The PDK used here is IHP SG13G2 with a modified .lib file: the timing, capacitance and power values were changed, while the .lef, .gds and wire RC files are unchanged. All results below are for the modified .lib, and differ from what the original PDK gives.

## src/rtl/inst_fetch_pkg.sv

```systemverilog
// Shared types and constants for the instruction-fetch front end.
// Used by inst_fetch_unit and its inst_mem sub-module.
package inst_fetch_pkg;

  typedef enum logic [1:0] {
    StIdle,
    StRun,
    StHalt
  } fetch_state_e;

  localparam int unsigned OPCODE_W = 6;
  localparam logic [OPCODE_W-1:0] HALT_OPCODE = 6'h3F;

  function automatic logic is_halt_opcode(input logic [OPCODE_W-1:0] opcode);
    return opcode == HALT_OPCODE;
  endfunction

endpackage

```

## src/rtl/inst_mem.sv

```systemverilog
// Single-port program RAM: synchronous write, registered synchronous read.
// Only the read register is reset; the array itself keeps its contents.
module inst_mem #(
  parameter int unsigned DATA_W = 32,
  parameter int unsigned DEPTH  = 64,
  localparam int unsigned AW    = $clog2(DEPTH)
) (
  input  logic              clk,
  input  logic              rst_n,
  input  logic              we,
  input  logic              re,
  input  logic [AW-1:0]     addr,
  input  logic [DATA_W-1:0] wdata,
  output logic [DATA_W-1:0] rdata
);

  logic [DATA_W-1:0] mem [DEPTH];
  logic [DATA_W-1:0] rdata_q;

  always_ff @(posedge clk) begin
    if (we) begin
      mem[addr] <= wdata;
    end
  end

  // Read register holds its value whenever re is low, which implements stall hold.
  always_ff @(posedge clk or negedge rst_n) begin
    if (!rst_n) begin
      rdata_q <= '0;
    end else if (re) begin
      rdata_q <= mem[addr];
    end
  end

  assign rdata = rdata_q;

endmodule

```

## src/rtl/inst_fetch_unit.sv

```systemverilog
// Instruction-fetch front end: loadable program memory, PC sequencing, stall/redirect, halt detect.
// Optional INST_FETCH_UNIT_PERF_EN adds a saturating consumed-instruction counter (fetch_count).
module inst_fetch_unit
  import inst_fetch_pkg::*;
#(
  parameter int unsigned DATA_W   = 32,
  parameter int unsigned DEPTH    = 64,
  parameter int unsigned RESET_PC = 0,
  localparam int unsigned AW      = $clog2(DEPTH)
) (
  input  logic              clk,
  input  logic              rst_n,
  input  logic              load_en,
  input  logic [AW-1:0]     load_addr,
  input  logic [DATA_W-1:0] load_data,
  input  logic              start,
  input  logic              stall,
  input  logic              redirect_valid,
  input  logic [AW-1:0]     redirect_pc,
  output logic [DATA_W-1:0] inst_out,
  output logic              inst_valid,
  output logic [AW-1:0]     pc_out,
  output logic              halted
`ifdef INST_FETCH_UNIT_PERF_EN
  ,
  output logic [31:0]       fetch_count
`endif
);

  if (DEPTH < 2 || (DEPTH & (DEPTH - 1)) != 0) begin : g_bad_depth
    $error("DEPTH must be a power of two and at least 2");
  end
  if (RESET_PC >= DEPTH) begin : g_bad_reset_pc
    $error("RESET_PC must address a word inside the program memory");
  end
  if (DATA_W < OPCODE_W) begin : g_bad_width
    $error("DATA_W must hold the opcode field");
  end

  fetch_state_e      state_q, state_d;
  logic [AW-1:0]     pc_q, pc_d;
  logic [AW-1:0]     pc_out_q, pc_out_d;
  logic              valid_q, valid_d;
  logic              mem_we, mem_re;
  logic [AW-1:0]     mem_addr;
  logic [DATA_W-1:0] mem_rdata;
  logic              halt_presented;

  inst_mem #(
    .DATA_W (DATA_W),
    .DEPTH  (DEPTH)
  ) u_inst_mem (
    .clk   (clk),
    .rst_n (rst_n),
    .we    (mem_we),
    .re    (mem_re),
    .addr  (mem_addr),
    .wdata (load_data),
    .rdata (mem_rdata)
  );

  assign halt_presented = valid_q && is_halt_opcode(mem_rdata[DATA_W-1 -: OPCODE_W]);

  always_comb begin
    state_d  = state_q;
    pc_d     = pc_q;
    pc_out_d = pc_out_q;
    valid_d  = valid_q;
    mem_we   = 1'b0;
    mem_re   = 1'b0;
    mem_addr = pc_q;
    case (state_q)
      StIdle, StHalt: begin
        // A write and a start on the same edge both take effect; the fetch follows next edge.
        if (load_en) begin
          mem_we   = 1'b1;
          mem_addr = load_addr;
        end
        if (start) begin
          state_d = StRun;
          pc_d    = AW'(RESET_PC);
          valid_d = 1'b0;
        end
      end
      StRun: begin
        if (redirect_valid) begin
          pc_d    = redirect_pc;
          valid_d = 1'b0;
        end else if (!stall) begin
          if (halt_presented) begin
            // Halt word has been consumed; stop without fetching further.
            state_d = StHalt;
            valid_d = 1'b0;
          end else begin
            mem_re   = 1'b1;
            pc_out_d = pc_q;
            pc_d     = pc_q + AW'(1);
            valid_d  = 1'b1;
          end
        end
      end
      default: begin
        state_d = StIdle;
        valid_d = 1'b0;
      end
    endcase
  end

  always_ff @(posedge clk or negedge rst_n) begin
    if (!rst_n) begin
      state_q  <= StIdle;
      pc_q     <= AW'(RESET_PC);
      pc_out_q <= '0;
      valid_q  <= 1'b0;
    end else begin
      state_q  <= state_d;
      pc_q     <= pc_d;
      pc_out_q <= pc_out_d;
      valid_q  <= valid_d;
    end
  end

  assign inst_out   = mem_rdata;
  assign inst_valid = valid_q;
  assign pc_out     = pc_out_q;
  assign halted     = (state_q == StHalt);

`ifdef INST_FETCH_UNIT_PERF_EN
  logic [31:0] fetch_count_q;

  always_ff @(posedge clk or negedge rst_n) begin
    if (!rst_n) begin
      fetch_count_q <= '0;
    end else if (start && state_q != StRun) begin
      fetch_count_q <= '0;
    end else if (valid_q && !stall && fetch_count_q != 32'hFFFF_FFFF) begin
      fetch_count_q <= fetch_count_q + 32'd1;
    end
  end

  assign fetch_count = fetch_count_q;
`endif

  halted_no_valid: assert property (@(posedge clk) disable iff (!rst_n) halted |-> !inst_valid);
  valid_only_run: assert property (@(posedge clk) disable iff (!rst_n)
                                   inst_valid |-> state_q == StRun);

endmodule

```

## config.mk

```make
export PLATFORM = ihp-sg13g2
export DESIGN_NAME = inst_fetch_unit
export DESIGN_NICKNAME = d
export VERILOG_FILES = /design/src/rtl/inst_fetch_pkg.sv /design/src/rtl/inst_mem.sv /design/src/rtl/inst_fetch_unit.sv
export SDC_FILE = /design/constraint.sdc
export NUM_CORES = 2
export LEC_CHECK = 0
export BUFFER_PORTS_ARGS = -buffer_cell sg13g2_buf_2
export CAP_MARGIN = 0
export CORE_MARGIN = 24
export CORE_UTILIZATION = 35
export CTS_CLUSTER_DIAMETER = 80
export DETAILED_ROUTE_END_ITERATION = 10
export HOLD_SLACK_MARGIN = 0.08
export LIB_FILES = /design/modified/sg13g2_stdcell_typ_1p20V_25C.lib
export MAX_ROUTING_LAYER = Metal4
export PLACE_DENSITY = 0.57
export SLEW_MARGIN = 20
export SYNTH_ARGS = -nofsm -noshare
export SYNTH_HDL_FRONTEND = slang
export SYNTH_HIERARCHICAL = 1
export SYNTH_SLANG_ARGS = --single-unit
```

## constraint.sdc

```tcl
create_clock -name clk -period 1.9 [get_ports clk]
set_input_delay 0.285 -clock clk [delete_from_list [all_inputs] [get_ports clk]]
set_output_delay 0.285 -clock clk [all_outputs]
set_load 0.05 [all_outputs]
```

## ihp-sg13g2_excerpts/config.mk

```make
# Excerpt of ihp-sg13g2/config.mk
# The design's config.mk overrides what is set with ?=.
export DONT_USE_CELLS += \
sg13g2_lgcp_1 \
sg13g2_sighold \
sg13g2_slgcp_1 \
sg13g2_dfrbp_2
export MIN_ROUTING_LAYER    ?= Metal2
export MAX_ROUTING_LAYER    ?= Metal5
```

## ihp-sg13g2_excerpts/tech.lef

```lef
# Excerpt of ihp-sg13g2/lef/sg13g2_tech.lef
LAYER Metal1
  TYPE ROUTING ;
  DIRECTION HORIZONTAL ;
  PITCH 0.42 ;
  WIDTH 0.16 ;
END Metal1
LAYER Metal2
  TYPE ROUTING ;
  DIRECTION VERTICAL ;
  PITCH 0.48 ;
  WIDTH 0.20 ;
END Metal2
LAYER Metal3
  TYPE ROUTING ;
  DIRECTION HORIZONTAL ;
  PITCH 0.42 ;
  WIDTH 0.20 ;
END Metal3
LAYER Metal4
  TYPE ROUTING ;
  DIRECTION VERTICAL ;
  PITCH 0.48 ;
  WIDTH 0.20 ;
END Metal4
LAYER Metal5
  TYPE ROUTING ;
  DIRECTION HORIZONTAL ;
  PITCH 0.42 ;
  WIDTH 0.20 ;
END Metal5
# Excerpt of ihp-sg13g2/lef/sg13g2_stdcell.lef
SITE CoreSite
  CLASS CORE ;
  SIZE 0.48 BY 3.78 ;
END CoreSite
```

## ihp-sg13g2_excerpts/setRC.tcl

```tcl
# Excerpt of ihp-sg13g2/setRC.tcl
# Resistance in kohm and capacitance in pF, per um of wire. Final timing uses extracted values instead.
set_layer_rc -layer Metal2 -resistance 2.53519E-03 -capacitance 1.69121E-04
set_layer_rc -layer Metal3 -resistance 1.54329E-03 -capacitance 1.82832E-04
set_layer_rc -layer Metal4 -resistance 6.31424E-04 -capacitance 1.66454E-04
set_layer_rc -layer Metal5 -resistance 6.84051E-04 -capacitance 8.57431E-05
set_wire_rc -signal -resistance 2.07259E-03 -capacitance 1.73072E-04
set_wire_rc -clock -resistance 2.48603E-03 -capacitance 1.44812E-04
```

## ihp-sg13g2_excerpts/modified/cells.lib

```liberty
/* Modified .lib (not the original IHP SG13G2 values) */
/* An excerpt, not the whole library; the values are the modified ones that the flow read. Cells:
   for some kinds of gate, the type with the most instances after synthesis. It also covers part of
   the worst setup path after layout. Some of that path's arcs have their delay table, with only the
   index points near the path's slews and loads. Of an arc's conditions, only those that set its
   delay on the path are kept. Further tables are examples, with their first few index points only.
   Everything else is left out. */
/* /design/modified/sg13g2_stdcell_typ_1p20V_25C.lib (modified) */
library (sg13g2_stdcell_typ_1p20V_25C) {
  delay_model : table_lookup;
  capacitive_load_unit (1,pf);
  leakage_power_unit : "1pW";
  time_unit : "1ns";
  voltage_unit : "1V";
  input_threshold_pct_fall : 50;
  input_threshold_pct_rise : 50;
  nom_voltage : 1.2;
  output_threshold_pct_fall : 50;
  output_threshold_pct_rise : 50;
  slew_lower_threshold_pct_fall : 20;
  slew_lower_threshold_pct_rise : 20;
  slew_upper_threshold_pct_fall : 80;
  slew_upper_threshold_pct_rise : 80;
  power_lut_template (POWER_7x7ds1) {
    variable_1 : input_transition_time;
    variable_2 : total_output_net_capacitance;
  }
  lu_table_template (TIMING_DELAY_7x7ds1) {
    variable_1 : input_net_transition;
    variable_2 : total_output_net_capacitance;
  }
  power_lut_template (passive_POWER_7x1ds1) {
    variable_1 : input_transition_time;
  }
  cell (sg13g2_a22oi_1) {
    area : 10.8486;
    cell_leakage_power : 120.813;
    pin (Y) {
      direction : "output";
      function : "!((A1*A2)+(B1*B2))";
      timing () {
        related_pin : "B1";
        timing_sense : negative_unate;
        timing_type : combinational;
        when : "(A1 * !A2)";
        cell_fall (TIMING_DELAY_7x7ds1) {
          index_1 ("0.0966, 0.174, 0.3294");
          index_2 ("0.001, 0.0234");
          values ( \
            "0.0435995, 0.113749", \
            "0.0541022, 0.134909", \
            "0.0683085, 0.16958" \
          );
        }
      }
    }
    pin (A1) {
      direction : "input";
      capacitance : 0.00248289;
      rise_capacitance : 0.00246446;
      fall_capacitance : 0.00250132;
    }
    pin (A2) {
      direction : "input";
      capacitance : 0.00247655;
      rise_capacitance : 0.00251765;
      fall_capacitance : 0.00243546;
    }
    pin (B1) {
      direction : "input";
      capacitance : 0.0024303;
      rise_capacitance : 0.00254004;
      fall_capacitance : 0.00232056;
    }
    pin (B2) {
      direction : "input";
      capacitance : 0.00241231;
      rise_capacitance : 0.00246303;
      fall_capacitance : 0.0023616;
    }
  }
  cell (sg13g2_and2_1) {
    area : 9.072;
    cell_leakage_power : 133.482;
    pin (X) {
      direction : "output";
      function : "(A*B)";
      timing () {
        related_pin : "A";
        timing_sense : positive_unate;
        timing_type : combinational;
        cell_rise (TIMING_DELAY_7x7ds1) {
          index_1 ("0.0186, 0.0966, 0.174");
          index_2 ("0.001, 0.0234");
          values ( \
            "0.0377896, 0.0769967", \
            "0.0561377, 0.0958996", \
            "0.0681783, 0.108411" \
          );
        }
      }
    }
    pin (A) {
      direction : "input";
      capacitance : 0.00223745;
      rise_capacitance : 0.00223905;
      fall_capacitance : 0.00223585;
    }
    pin (B) {
      direction : "input";
      capacitance : 0.00223179;
      rise_capacitance : 0.00227876;
      fall_capacitance : 0.00218481;
    }
  }
  cell (sg13g2_buf_8) {
    area : 23.5872;
    cell_leakage_power : 658.056;
    pin (X) {
      direction : "output";
      function : "A";
      timing () {
        related_pin : "A";
        timing_sense : positive_unate;
        timing_type : combinational;
        cell_fall (TIMING_DELAY_7x7ds1) {
          index_1 ("0.0186, 0.0966, 0.174");
          index_2 ("0.001, 0.1872, 0.312");
          values ( \
            "0.047911, 0.0977238, 0.12487", \
            "0.0761505, 0.126883, 0.154074", \
            "0.0949521, 0.147329, 0.174532" \
          );
        }
      }
      internal_power () {
        related_pin : "A";
        rise_power (POWER_7x7ds1) {
          index_1 ("0.0186, 0.0966");
          index_2 ("0.001, 0.1872, 0.312");
          values ( \
            "0.0287867, 0.032079, 0.0322455", \
            "0.0282196, 0.0304978, 0.0312855" \
          );
        }
      }
    }
    pin (A) {
      direction : "input";
      capacitance : 0.00890841;
      rise_capacitance : 0.0090572;
      fall_capacitance : 0.00875963;
    }
  }
  cell (sg13g2_dfrbpq_1) {
    area : 48.9888;
    cell_leakage_power : 684.091;
    pin (Q) {
      direction : "output";
      function : "IQ";
      timing () {
        related_pin : "CLK";
        timing_sense : non_unate;
        timing_type : rising_edge;
        cell_rise (TIMING_DELAY_7x7ds1) {
          index_1 ("0.0186, 0.0966, 0.174");
          index_2 ("0.001, 0.0234, 0.039");
          values ( \
            "0.142244, 0.201616, 0.241034", \
            "0.176434, 0.236329, 0.275852", \
            "0.199792, 0.259578, 0.299091" \
          );
        }
      }
    }
    pin (CLK) {
      direction : "input";
      capacitance : 0.00288047;
      rise_capacitance : 0.00308812;
      fall_capacitance : 0.0026382;
      internal_power () {
        rise_power (passive_POWER_7x1ds1) {
          index_1 ("0.0186, 0.0966");
          values ( \
            "0.00961072, 0.00927463" \
          );
        }
      }
    }
    pin (D) {
      direction : "input";
      capacitance : 0.0014764;
      rise_capacitance : 0.00146591;
      fall_capacitance : 0.00148691;
    }
    pin (RESET_B) {
      direction : "input";
      capacitance : 0.00529013;
      rise_capacitance : 0.00530045;
      fall_capacitance : 0.00528152;
    }
    ff (IQ,IQN) {
      clear : "RESET_B'";
      clocked_on : "CLK";
      next_state : "D";
    }
  }
  cell (sg13g2_inv_1) {
    area : 5.4432;
    cell_leakage_power : 85.0543;
    pin (Y) {
      direction : "output";
      function : "!(A)";
      timing () {
        related_pin : "A";
        timing_sense : negative_unate;
        timing_type : combinational;
        cell_rise (TIMING_DELAY_7x7ds1) {
          index_1 ("0.0186, 0.0966");
          index_2 ("0.001, 0.0234");
          values ( \
            "0.0115162, 0.0475423", \
            "0.0223067, 0.0713322" \
          );
        }
      }
    }
    pin (A) {
      direction : "input";
      capacitance : 0.00306817;
      rise_capacitance : 0.00312354;
      fall_capacitance : 0.00301281;
    }
  }
  cell (sg13g2_mux2_1) {
    area : 18.144;
    cell_leakage_power : 241.412;
    pin (X) {
      direction : "output";
      function : "(!S*A0)+(S*A1)";
      timing () {
        related_pin : "A0";
        timing_sense : positive_unate;
        timing_type : combinational;
        cell_rise (TIMING_DELAY_7x7ds1) {
          index_1 ("0.0186, 0.0966, 0.174");
          index_2 ("0.001, 0.0234, 0.039");
          values ( \
            "0.0443246, 0.0839456, 0.10885", \
            "0.0642493, 0.104057, 0.129016", \
            "0.0778078, 0.118117, 0.143155" \
          );
        }
      }
      internal_power () {
        related_pin : "S";
        rise_power (POWER_7x7ds1) {
          index_1 ("0.0186, 0.0966, 0.174");
          index_2 ("0.001, 0.0234");
          values ( \
            "0.00571837, 0.00595814", \
            "0.00566082, 0.00588844", \
            "0.00564116, 0.00582418" \
          );
        }
      }
    }
    pin (A0) {
      direction : "input";
      capacitance : 0.00289177;
      rise_capacitance : 0.00293593;
      fall_capacitance : 0.0028476;
    }
    pin (A1) {
      direction : "input";
      capacitance : 0.00299999;
      rise_capacitance : 0.00304398;
      fall_capacitance : 0.00295601;
    }
    pin (S) {
      direction : "input";
      capacitance : 0.00525232;
      rise_capacitance : 0.00530045;
      fall_capacitance : 0.00520419;
    }
  }
  cell (sg13g2_nand2_1) {
    area : 7.2576;
    cell_leakage_power : 133.243;
    pin (Y) {
      direction : "output";
      function : "!(A*B)";
    }
    pin (A) {
      direction : "input";
      capacitance : 0.00265506;
      rise_capacitance : 0.00269343;
      fall_capacitance : 0.00261668;
    }
    pin (B) {
      direction : "input";
      capacitance : 0.00273987;
      rise_capacitance : 0.00284835;
      fall_capacitance : 0.00263138;
    }
  }
  cell (sg13g2_nand4_1) {
    area : 10.8864;
    pin (Y) {
      direction : "output";
      function : "!(A*B*C*D)";
      timing () {
        related_pin : "C";
        timing_sense : negative_unate;
        timing_type : combinational;
        cell_fall (TIMING_DELAY_7x7ds1) {
          index_1 ("0.0186, 0.0966");
          index_2 ("0.0234, 0.039");
          values ( \
            "0.149126, 0.22018", \
            "0.166519, 0.237815" \
          );
        }
      }
    }
    pin (A) {
      direction : "input";
      capacitance : 0.00264135;
      rise_capacitance : 0.00267027;
      fall_capacitance : 0.00261241;
    }
    pin (B) {
      direction : "input";
      capacitance : 0.00276951;
      rise_capacitance : 0.00285842;
      fall_capacitance : 0.00268059;
    }
    pin (C) {
      direction : "input";
      capacitance : 0.00278674;
      rise_capacitance : 0.00288735;
      fall_capacitance : 0.00268614;
    }
    pin (D) {
      direction : "input";
      capacitance : 0.00275939;
      rise_capacitance : 0.00287157;
      fall_capacitance : 0.00264723;
    }
  }
  cell (sg13g2_nor2_1) {
    area : 7.2576;
    cell_leakage_power : 88.7281;
    pin (Y) {
      direction : "output";
      function : "!(A+B)";
    }
    pin (A) {
      direction : "input";
      capacitance : 0.00361841;
      rise_capacitance : 0.00358449;
      fall_capacitance : 0.00365232;
    }
    pin (B) {
      direction : "input";
      capacitance : 0.00347368;
      rise_capacitance : 0.0035614;
      fall_capacitance : 0.00338595;
    }
  }
  cell (sg13g2_nor2_2) {
    area : 10.8864;
    pin (Y) {
      direction : "output";
      function : "!(A+B)";
      timing () {
        related_pin : "A";
        timing_sense : negative_unate;
        timing_type : combinational;
        cell_fall (TIMING_DELAY_7x7ds1) {
          index_1 ("0.0186, 0.0966, 0.174");
          index_2 ("0.001, 0.0234");
          values ( \
            "0.0203345, 0.0437025", \
            "0.0420453, 0.0790908", \
            "0.0542565, 0.103018" \
          );
        }
      }
    }
    pin (A) {
      direction : "input";
      capacitance : 0.00690595;
      rise_capacitance : 0.00685154;
      fall_capacitance : 0.00696036;
    }
    pin (B) {
      direction : "input";
      capacitance : 0.00666914;
      rise_capacitance : 0.00684383;
      fall_capacitance : 0.00649444;
    }
  }
  cell (sg13g2_o21ai_1) {
    area : 9.072;
    cell_leakage_power : 212.755;
    pin (Y) {
      direction : "output";
      function : "!((A1+A2)*B1)";
      timing () {
        related_pin : "A2";
        timing_sense : negative_unate;
        timing_type : combinational;
        cell_rise (TIMING_DELAY_7x7ds1) {
          index_1 ("0.0186, 0.0966");
          index_2 ("0.039, 0.0648");
          values ( \
            "0.18453, 0.285632", \
            "0.205038, 0.306207" \
          );
        }
      }
    }
    pin (A1) {
      direction : "input";
      capacitance : 0.00306811;
      rise_capacitance : 0.0031524;
      fall_capacitance : 0.00298382;
    }
    pin (A2) {
      direction : "input";
      capacitance : 0.00303995;
      rise_capacitance : 0.00321006;
      fall_capacitance : 0.00286983;
    }
    pin (B1) {
      direction : "input";
      capacitance : 0.00292076;
      rise_capacitance : 0.00300265;
      fall_capacitance : 0.00283887;
    }
  }
  cell (sg13g2_or2_1) {
    area : 9.072;
    cell_leakage_power : 197.619;
    pin (X) {
      direction : "output";
      function : "(A+B)";
      timing () {
        related_pin : "A";
        timing_sense : positive_unate;
        timing_type : combinational;
        cell_rise (TIMING_DELAY_7x7ds1) {
          index_1 ("0.0186, 0.0966, 0.174");
          index_2 ("0.001, 0.0234");
          values ( \
            "0.0411477, 0.0893089", \
            "0.0682772, 0.11682", \
            "0.0857728, 0.134951" \
          );
        }
      }
    }
    pin (A) {
      direction : "input";
      capacitance : 0.00251812;
      rise_capacitance : 0.00250849;
      fall_capacitance : 0.00252775;
    }
    pin (B) {
      direction : "input";
      capacitance : 0.00234306;
      rise_capacitance : 0.00239594;
      fall_capacitance : 0.00229018;
    }
  }
  cell (sg13g2_tiehi) {
    area : 7.2576;
    cell_leakage_power : 49.9368;
    pin (L_HI) {
      direction : "output";
      function : "1";
    }
  }
}
```

# results with the modified .lib
### Use of the excerpt's cells after synthesis

Instances and area
* mux2_1: count 2382, area 43219.0 um^2
* dfrbpq_1: count 2095, area 102631.5 um^2
* a22oi_1: count 391, area 4241.8 um^2
* buf_8: count 294, area 6934.6 um^2
* o21ai_1: count 195, area 1769.0 um^2
* nand2_1: count 86, area 624.2 um^2
* nor2_1: count 81, area 587.9 um^2
* inv_1: count 59, area 321.1 um^2
* nor2_2: count 52, area 566.1 um^2
* and2_1: count 44, area 399.2 um^2
* nand4_1: count 14, area 152.4 um^2
* or2_1: count 10, area 90.7 um^2
* tiehi: count 1, area 7.3 um^2
* other types (26): count 1405, area 22179.2 um^2
* total: count 7109, area 183724.1 um^2

### Cell delays on the worst setup path of the routed design

Loads are pin plus wire capacitance. Wire resistance can move a delay away from a plain table lookup.

* path type: register -> register
* launch clock arrival: 0.3456 ns

Arcs
* dfrbpq_1: arc CLK->Q, edge in and out rise->rise, wire delay to the input 0.0000 ns, input slew 0.0177 ns, fanout 6, load 0.0317 pF, cell delay 0.2220 ns
* nor2b_2: arc A->Y, edge in and out rise->fall, wire delay to the input 0.0001 ns, input slew 0.1219 ns, fanout 1, load 0.0143 pF, cell delay 0.0593 ns
* buf_2: arc A->X, edge in and out fall->fall, wire delay to the input 0.0003 ns, input slew 0.0405 ns, fanout 7, load 0.0604 pF, cell delay 0.1110 ns
* buf_1: arc A->X, edge in and out fall->fall, wire delay to the input 0.0009 ns, input slew 0.0772 ns, fanout 6, load 0.0223 pF, cell delay 0.0993 ns
* o21ai_1: arc A2->Y, edge in and out fall->rise, wire delay to the input 0.0003 ns, input slew 0.0591 ns, fanout 1, load 0.0393 pF, cell delay 0.1954 ns
* buf_8: arc A->X, edge in and out rise->rise, wire delay to the input 0.0019 ns, input slew 0.2322 ns, fanout 8, load 0.0466 pF, cell delay 0.1141 ns
* buf_2: arc A->X, edge in and out rise->rise, wire delay to the input 0.0013 ns, input slew 0.0335 ns, fanout 6, load 0.0380 pF, cell delay 0.0910 ns
* nor2_2: arc A->Y, edge in and out rise->fall, wire delay to the input 0.0004 ns, input slew 0.0656 ns, fanout 2, load 0.0161 pF, cell delay 0.0546 ns
* buf_8: arc A->X, edge in and out fall->fall, wire delay to the input 0.0002 ns, input slew 0.0374 ns, fanout 5, load 0.0556 pF, cell delay 0.0677 ns
* buf_2: arc A->X, edge in and out fall->fall, wire delay to the input 0.0035 ns, input slew 0.0282 ns, fanout 7, load 0.1134 pF, cell delay 0.1497 ns
* nand3b_1: arc B->Y, edge in and out fall->rise, wire delay to the input 0.0028 ns, input slew 0.1379 ns, fanout 1, load 0.0054 pF, cell delay 0.0480 ns
* nand4_1: arc C->Y, edge in and out rise->fall, wire delay to the input 0.0000 ns, input slew 0.0356 ns, fanout 1, load 0.0363 pF, cell delay 0.2108 ns
* nor4_2: arc A->Y, edge in and out fall->rise, wire delay to the input 0.0016 ns, input slew 0.2411 ns, fanout 1, load 0.0095 pF, cell delay 0.1853 ns
* a22oi_1: arc B1->Y, edge in and out rise->fall, wire delay to the input 0.0001 ns, input slew 0.1262 ns, fanout 1, load 0.0051 pF, cell delay 0.0613 ns

* arrival time: 2.0287 ns
* data required time: 2.1389 ns
* setup slack: 0.1102 ns

# results with the modified .lib
==> flow_summary.json <==
{
  "vias": 66700,
  "synth_ff_type": "dfrbpq_1",
  "syn_avg_cell_area_um2": 25.8,
  "synthToLayoutAreaGrowth_pct": 22.4,
  "path_clk_slew_ns": 0.02,
  "p_total_mw": 130,
  "place.gp.congestion": 0.593,
  "path_class": "reg2reg",
  "worstMarginPinSlew_ns": 0.464,
  "tap_cells": 0,
  "finalSetupViolCount": 0,
  "grt.total_usage_pct": 14.6,
  "rsz0062_at_grt": "false",
  "nFillCells": 29600,
  "fin_crit_sh_pct": 94.2,
  "peakVddDrop_mv": 17.4,
  "crit_chain": "nor2b_2, buf_2, buf_1, o21ai_1, buf_8, buf_2, nor2_2, buf_8, buf_2, nand3b_1, nand4_1, nor4_2, a22oi_1",
  "place_ws_ns": -0.0919,
  "slowest_stage": "dfrbpq_1",
  "netlist_area_mm2": 0.184,
  "crit_top_cell": "buf_2",
  "io_buffers": 89,
  "start_util_pct": 35.1,
  "layout-drive-gt1-share_pct": 14.5,
  "slowest_delay_ns": 0.22,
  "worstPathArrival_ns": 2.03,
  "drt_first_pass_iters": 6,
  "coreArea_mm2": 0.523,
  "cts.sinks": 2095,
  "clock_path_buffers": 4,
  "clk_latency_ns": 0.35,
  "dp_cells": 10000,
  "fmax_mhz": 559,
  "drv_fanout": 1,
  "drt_iter0_markers": 4064,
  "reg2reg_from": "state_q[0]$_DFFE_PN0P_",
  "worst_ep_required_time_ns": 2.14,
  "rows": 191,
  "dp_hpwl_um": 390000,
  "ant_nets": 0,
  "regArea_mm2": 0.103,
  "die_y_um": 773,
  "violations": "fanout limit",
  "grt_pass1_wl_um": 693000,
  "multi_input_area_mm2": 0.0658,
  "nets": 10500,
  "layout_min_cycle_time_ns": 1.79,
  "antenna_found_initial": 5,
  "numCtsBuffers": 348,
  "die_w_um": 773,
  "r2r_cells": 13,
  "clock_skew_ns": 0.0134,
  "min_delay_path_depth": 2,
  "hold_viol": 0,
  "cts_root_buf": "buf_16",
  "cts_tree": "built",
  "h-tree-depth": 6,
  "critPathLaunchType": "flop",
  "ios": 90,
  "critPathMaxFanout": 8,
  "ys_seq_elements": 2095,
  "outcome": "finished, violations left",
  "final_area_mm2": 0.225,
  "holdCritStartpoint": "u_inst_mem/mem[38][5]$_DFFE_PP_",
  "setup_slack_ns": 0.110,
  "dpl-instance-area_mm2": 0.207,
  "ys_seq_area_share_pct": 55.9,
  "wirelength_um": 508000,
  "fin_cells": 10500,
  "yosysWarningCount": 4,
  "leakagePower_nw": 18200,
  "cap_violations": 0,
  "r2r_slack_ns": 0.11,
  "grt_max_degree": 17,
  "synth_cell_types": 39,
  "power_density_mw_per_mm2": 579,
  "postSynthCellCount": 7109,
  "via_per_inst": 6.37,
  "drc": 0,
  "max_slew_margin_pct": 81.5,
  "dieArea_mm2": 0.597,
  "grt-ovfl-total": 0,
  "wl_per_cell_um": 48.5,
  "slew_viol_final": 0,
  "r2r-end": "u_inst_mem/rdata[15]$_DFFE_PN0P_",
  "grt_pass1_vias": 71700,
  "cp-end-kind": "flop",
  "min_to": "u_inst_mem/mem[38][5]$_DFFE_PP_",
  "hold_class": "reg2reg"
}
-- worst max path at each step --
stage,slack [ns],depth (start not counted),endpoint,from
floorplan,0.51,13,u_inst_mem/rdata[13]$_DFFE_PN0P_,load_en
global placement,-0.11,15,u_inst_mem/mem[24][7]$_DFFE_PP_,load_en
detailed placement,-0.09,14,u_inst_mem/rdata[29]$_DFFE_PN0P_,load_en
CTS,0.04,12,u_inst_mem/rdata[29]$_DFFE_PN0P_,state_q[0]$_DFFE_PN0P_
global route,0.05,13,u_inst_mem/rdata[29]$_DFFE_PN0P_,state_q[0]$_DFFE_PN0P_
finish,0.11,13,u_inst_mem/rdata[15]$_DFFE_PN0P_,state_q[0]$_DFFE_PN0P_
-- layer usage --
layer	share of wire, %	wire, um	global-route usage (%)
Metal5	0	0	-
Metal4	2.6	13300	0.237
Metal3	47	241000	18.4
Metal2	50	254000	24.3
-- registers in the layout (all words and copies together), names as in the netlist --
register,count
inst_valid,1
pc_out,6
pc_q,6
state_q,2
u_inst_mem/mem,2048
u_inst_mem/rdata,32
-- what timing repair did --
action,in CTS,in global routing
setup buffers,0,2
gates resized for setup,0,5
endpoints found under the hold margin,287,0
setup endpoints to repair,0,60
hold buffers,49,0
-- stage by stage --
step           hold slack, ns  TNS (ns)  utilization (%)
2_1_floorplan           0.217         0                -
3_3_place_gp            0.224     -3.78             39.5
3_5_place_dp            0.227     -2.41             39.5
4_1_cts                 0.214         0             43.0
5_1_grt                 0.238         0             43.0
6_report                0.233         0             43.0
-- Yosys cell counts (all sizes together) (63+ instances only) --
cell type / instances / area, um2
mux2: 2382 / 43200
mux4: 159 / 6060
nor2: 133 / 1150
o21ai: 195 / 1770
a22oi: 391 / 4240
buf: 856 / 15000
a221oi: 203 / 2950
a21oi: 143 / 1300
nand2: 95 / 722
inv: 63 / 350
dfrbpq: 2095 / 103000
nand3: 76 / 689
-- layout by cell type (no fill, tap or decap), drive strengths merged --
cell,netlist,final
and3,23,23
nor2b,32,32
and4,35,35
nand3,76,76
nor3,29,29
inv,63,74
nand2,95,95
tiehi,1,2048
a221oi,203,203
nand4,14,14
or4,1,1
nand2b,41,41
buf,856,2112
or2,10,10
a21o,57,57
nand3b,12,12
a22oi,391,391
mux4,159,159
nor2,133,133
dfrbpq,2095,2095
o21ai,195,195
and2,44,44
antennanp,0,2
dlygate4sd3,0,49
a21oi,143,143
mux2,2382,2382
nor4,14,14
or3,5,5
-- logic make-up (layout without fill, tap and decap cells) --
| family | Yosys count | after routing | synth area share, % |
|---|---|---|---|
| other | 1 | 2050 | 0.00395 |
| buffers and inverters | 919 | 2235 | 8.35 |
| and+or+nand+nor | 564 | 564 | 2.98 |
| muxes | 2541 | 2541 | 26.8 |
| DFF | 2095 | 2095 | 55.9 |
| AOI/OAI and AO/OA | 989 | 989 | 5.98 |
-- area by class of cell --
| type | instances | area share (%) |
|---|---|---|
| Clock inverter | 11 | 0.0347 |
| Antenna cell | 2 | 0.00484 |
| Inverter | 63 | 0.156 |
| Sequential cell | 2095 | 45.6 |
| Clock buffer | 386 | 7.76 |
| Timing Repair Buffer | 1775 | 10.6 |
| Multi-Input combinational cell | 4094 | 29.2 |
| Tie cell | 2048 | 6.61 |
-- critical path, delay by kind of cell (launching register included) --
| kind | cells | cell delay, ns |
|---|---|---|
| flops | 1 | 0.22 |
| simple gates | 5 | 0.56 |
| buf+inv | 6 | 0.63 |
| compound gates | 2 | 0.26 |
-- power breakdown --
group          internal (mW)  switching [mW]  total (mW)
Sequential              59.8            2.49        62.3
Clock                   23.0            15.1        38.2
Combinational           11.7            18.0        29.7
Total                   94.6            35.6         130
Power figures use the tool's default switching activity.
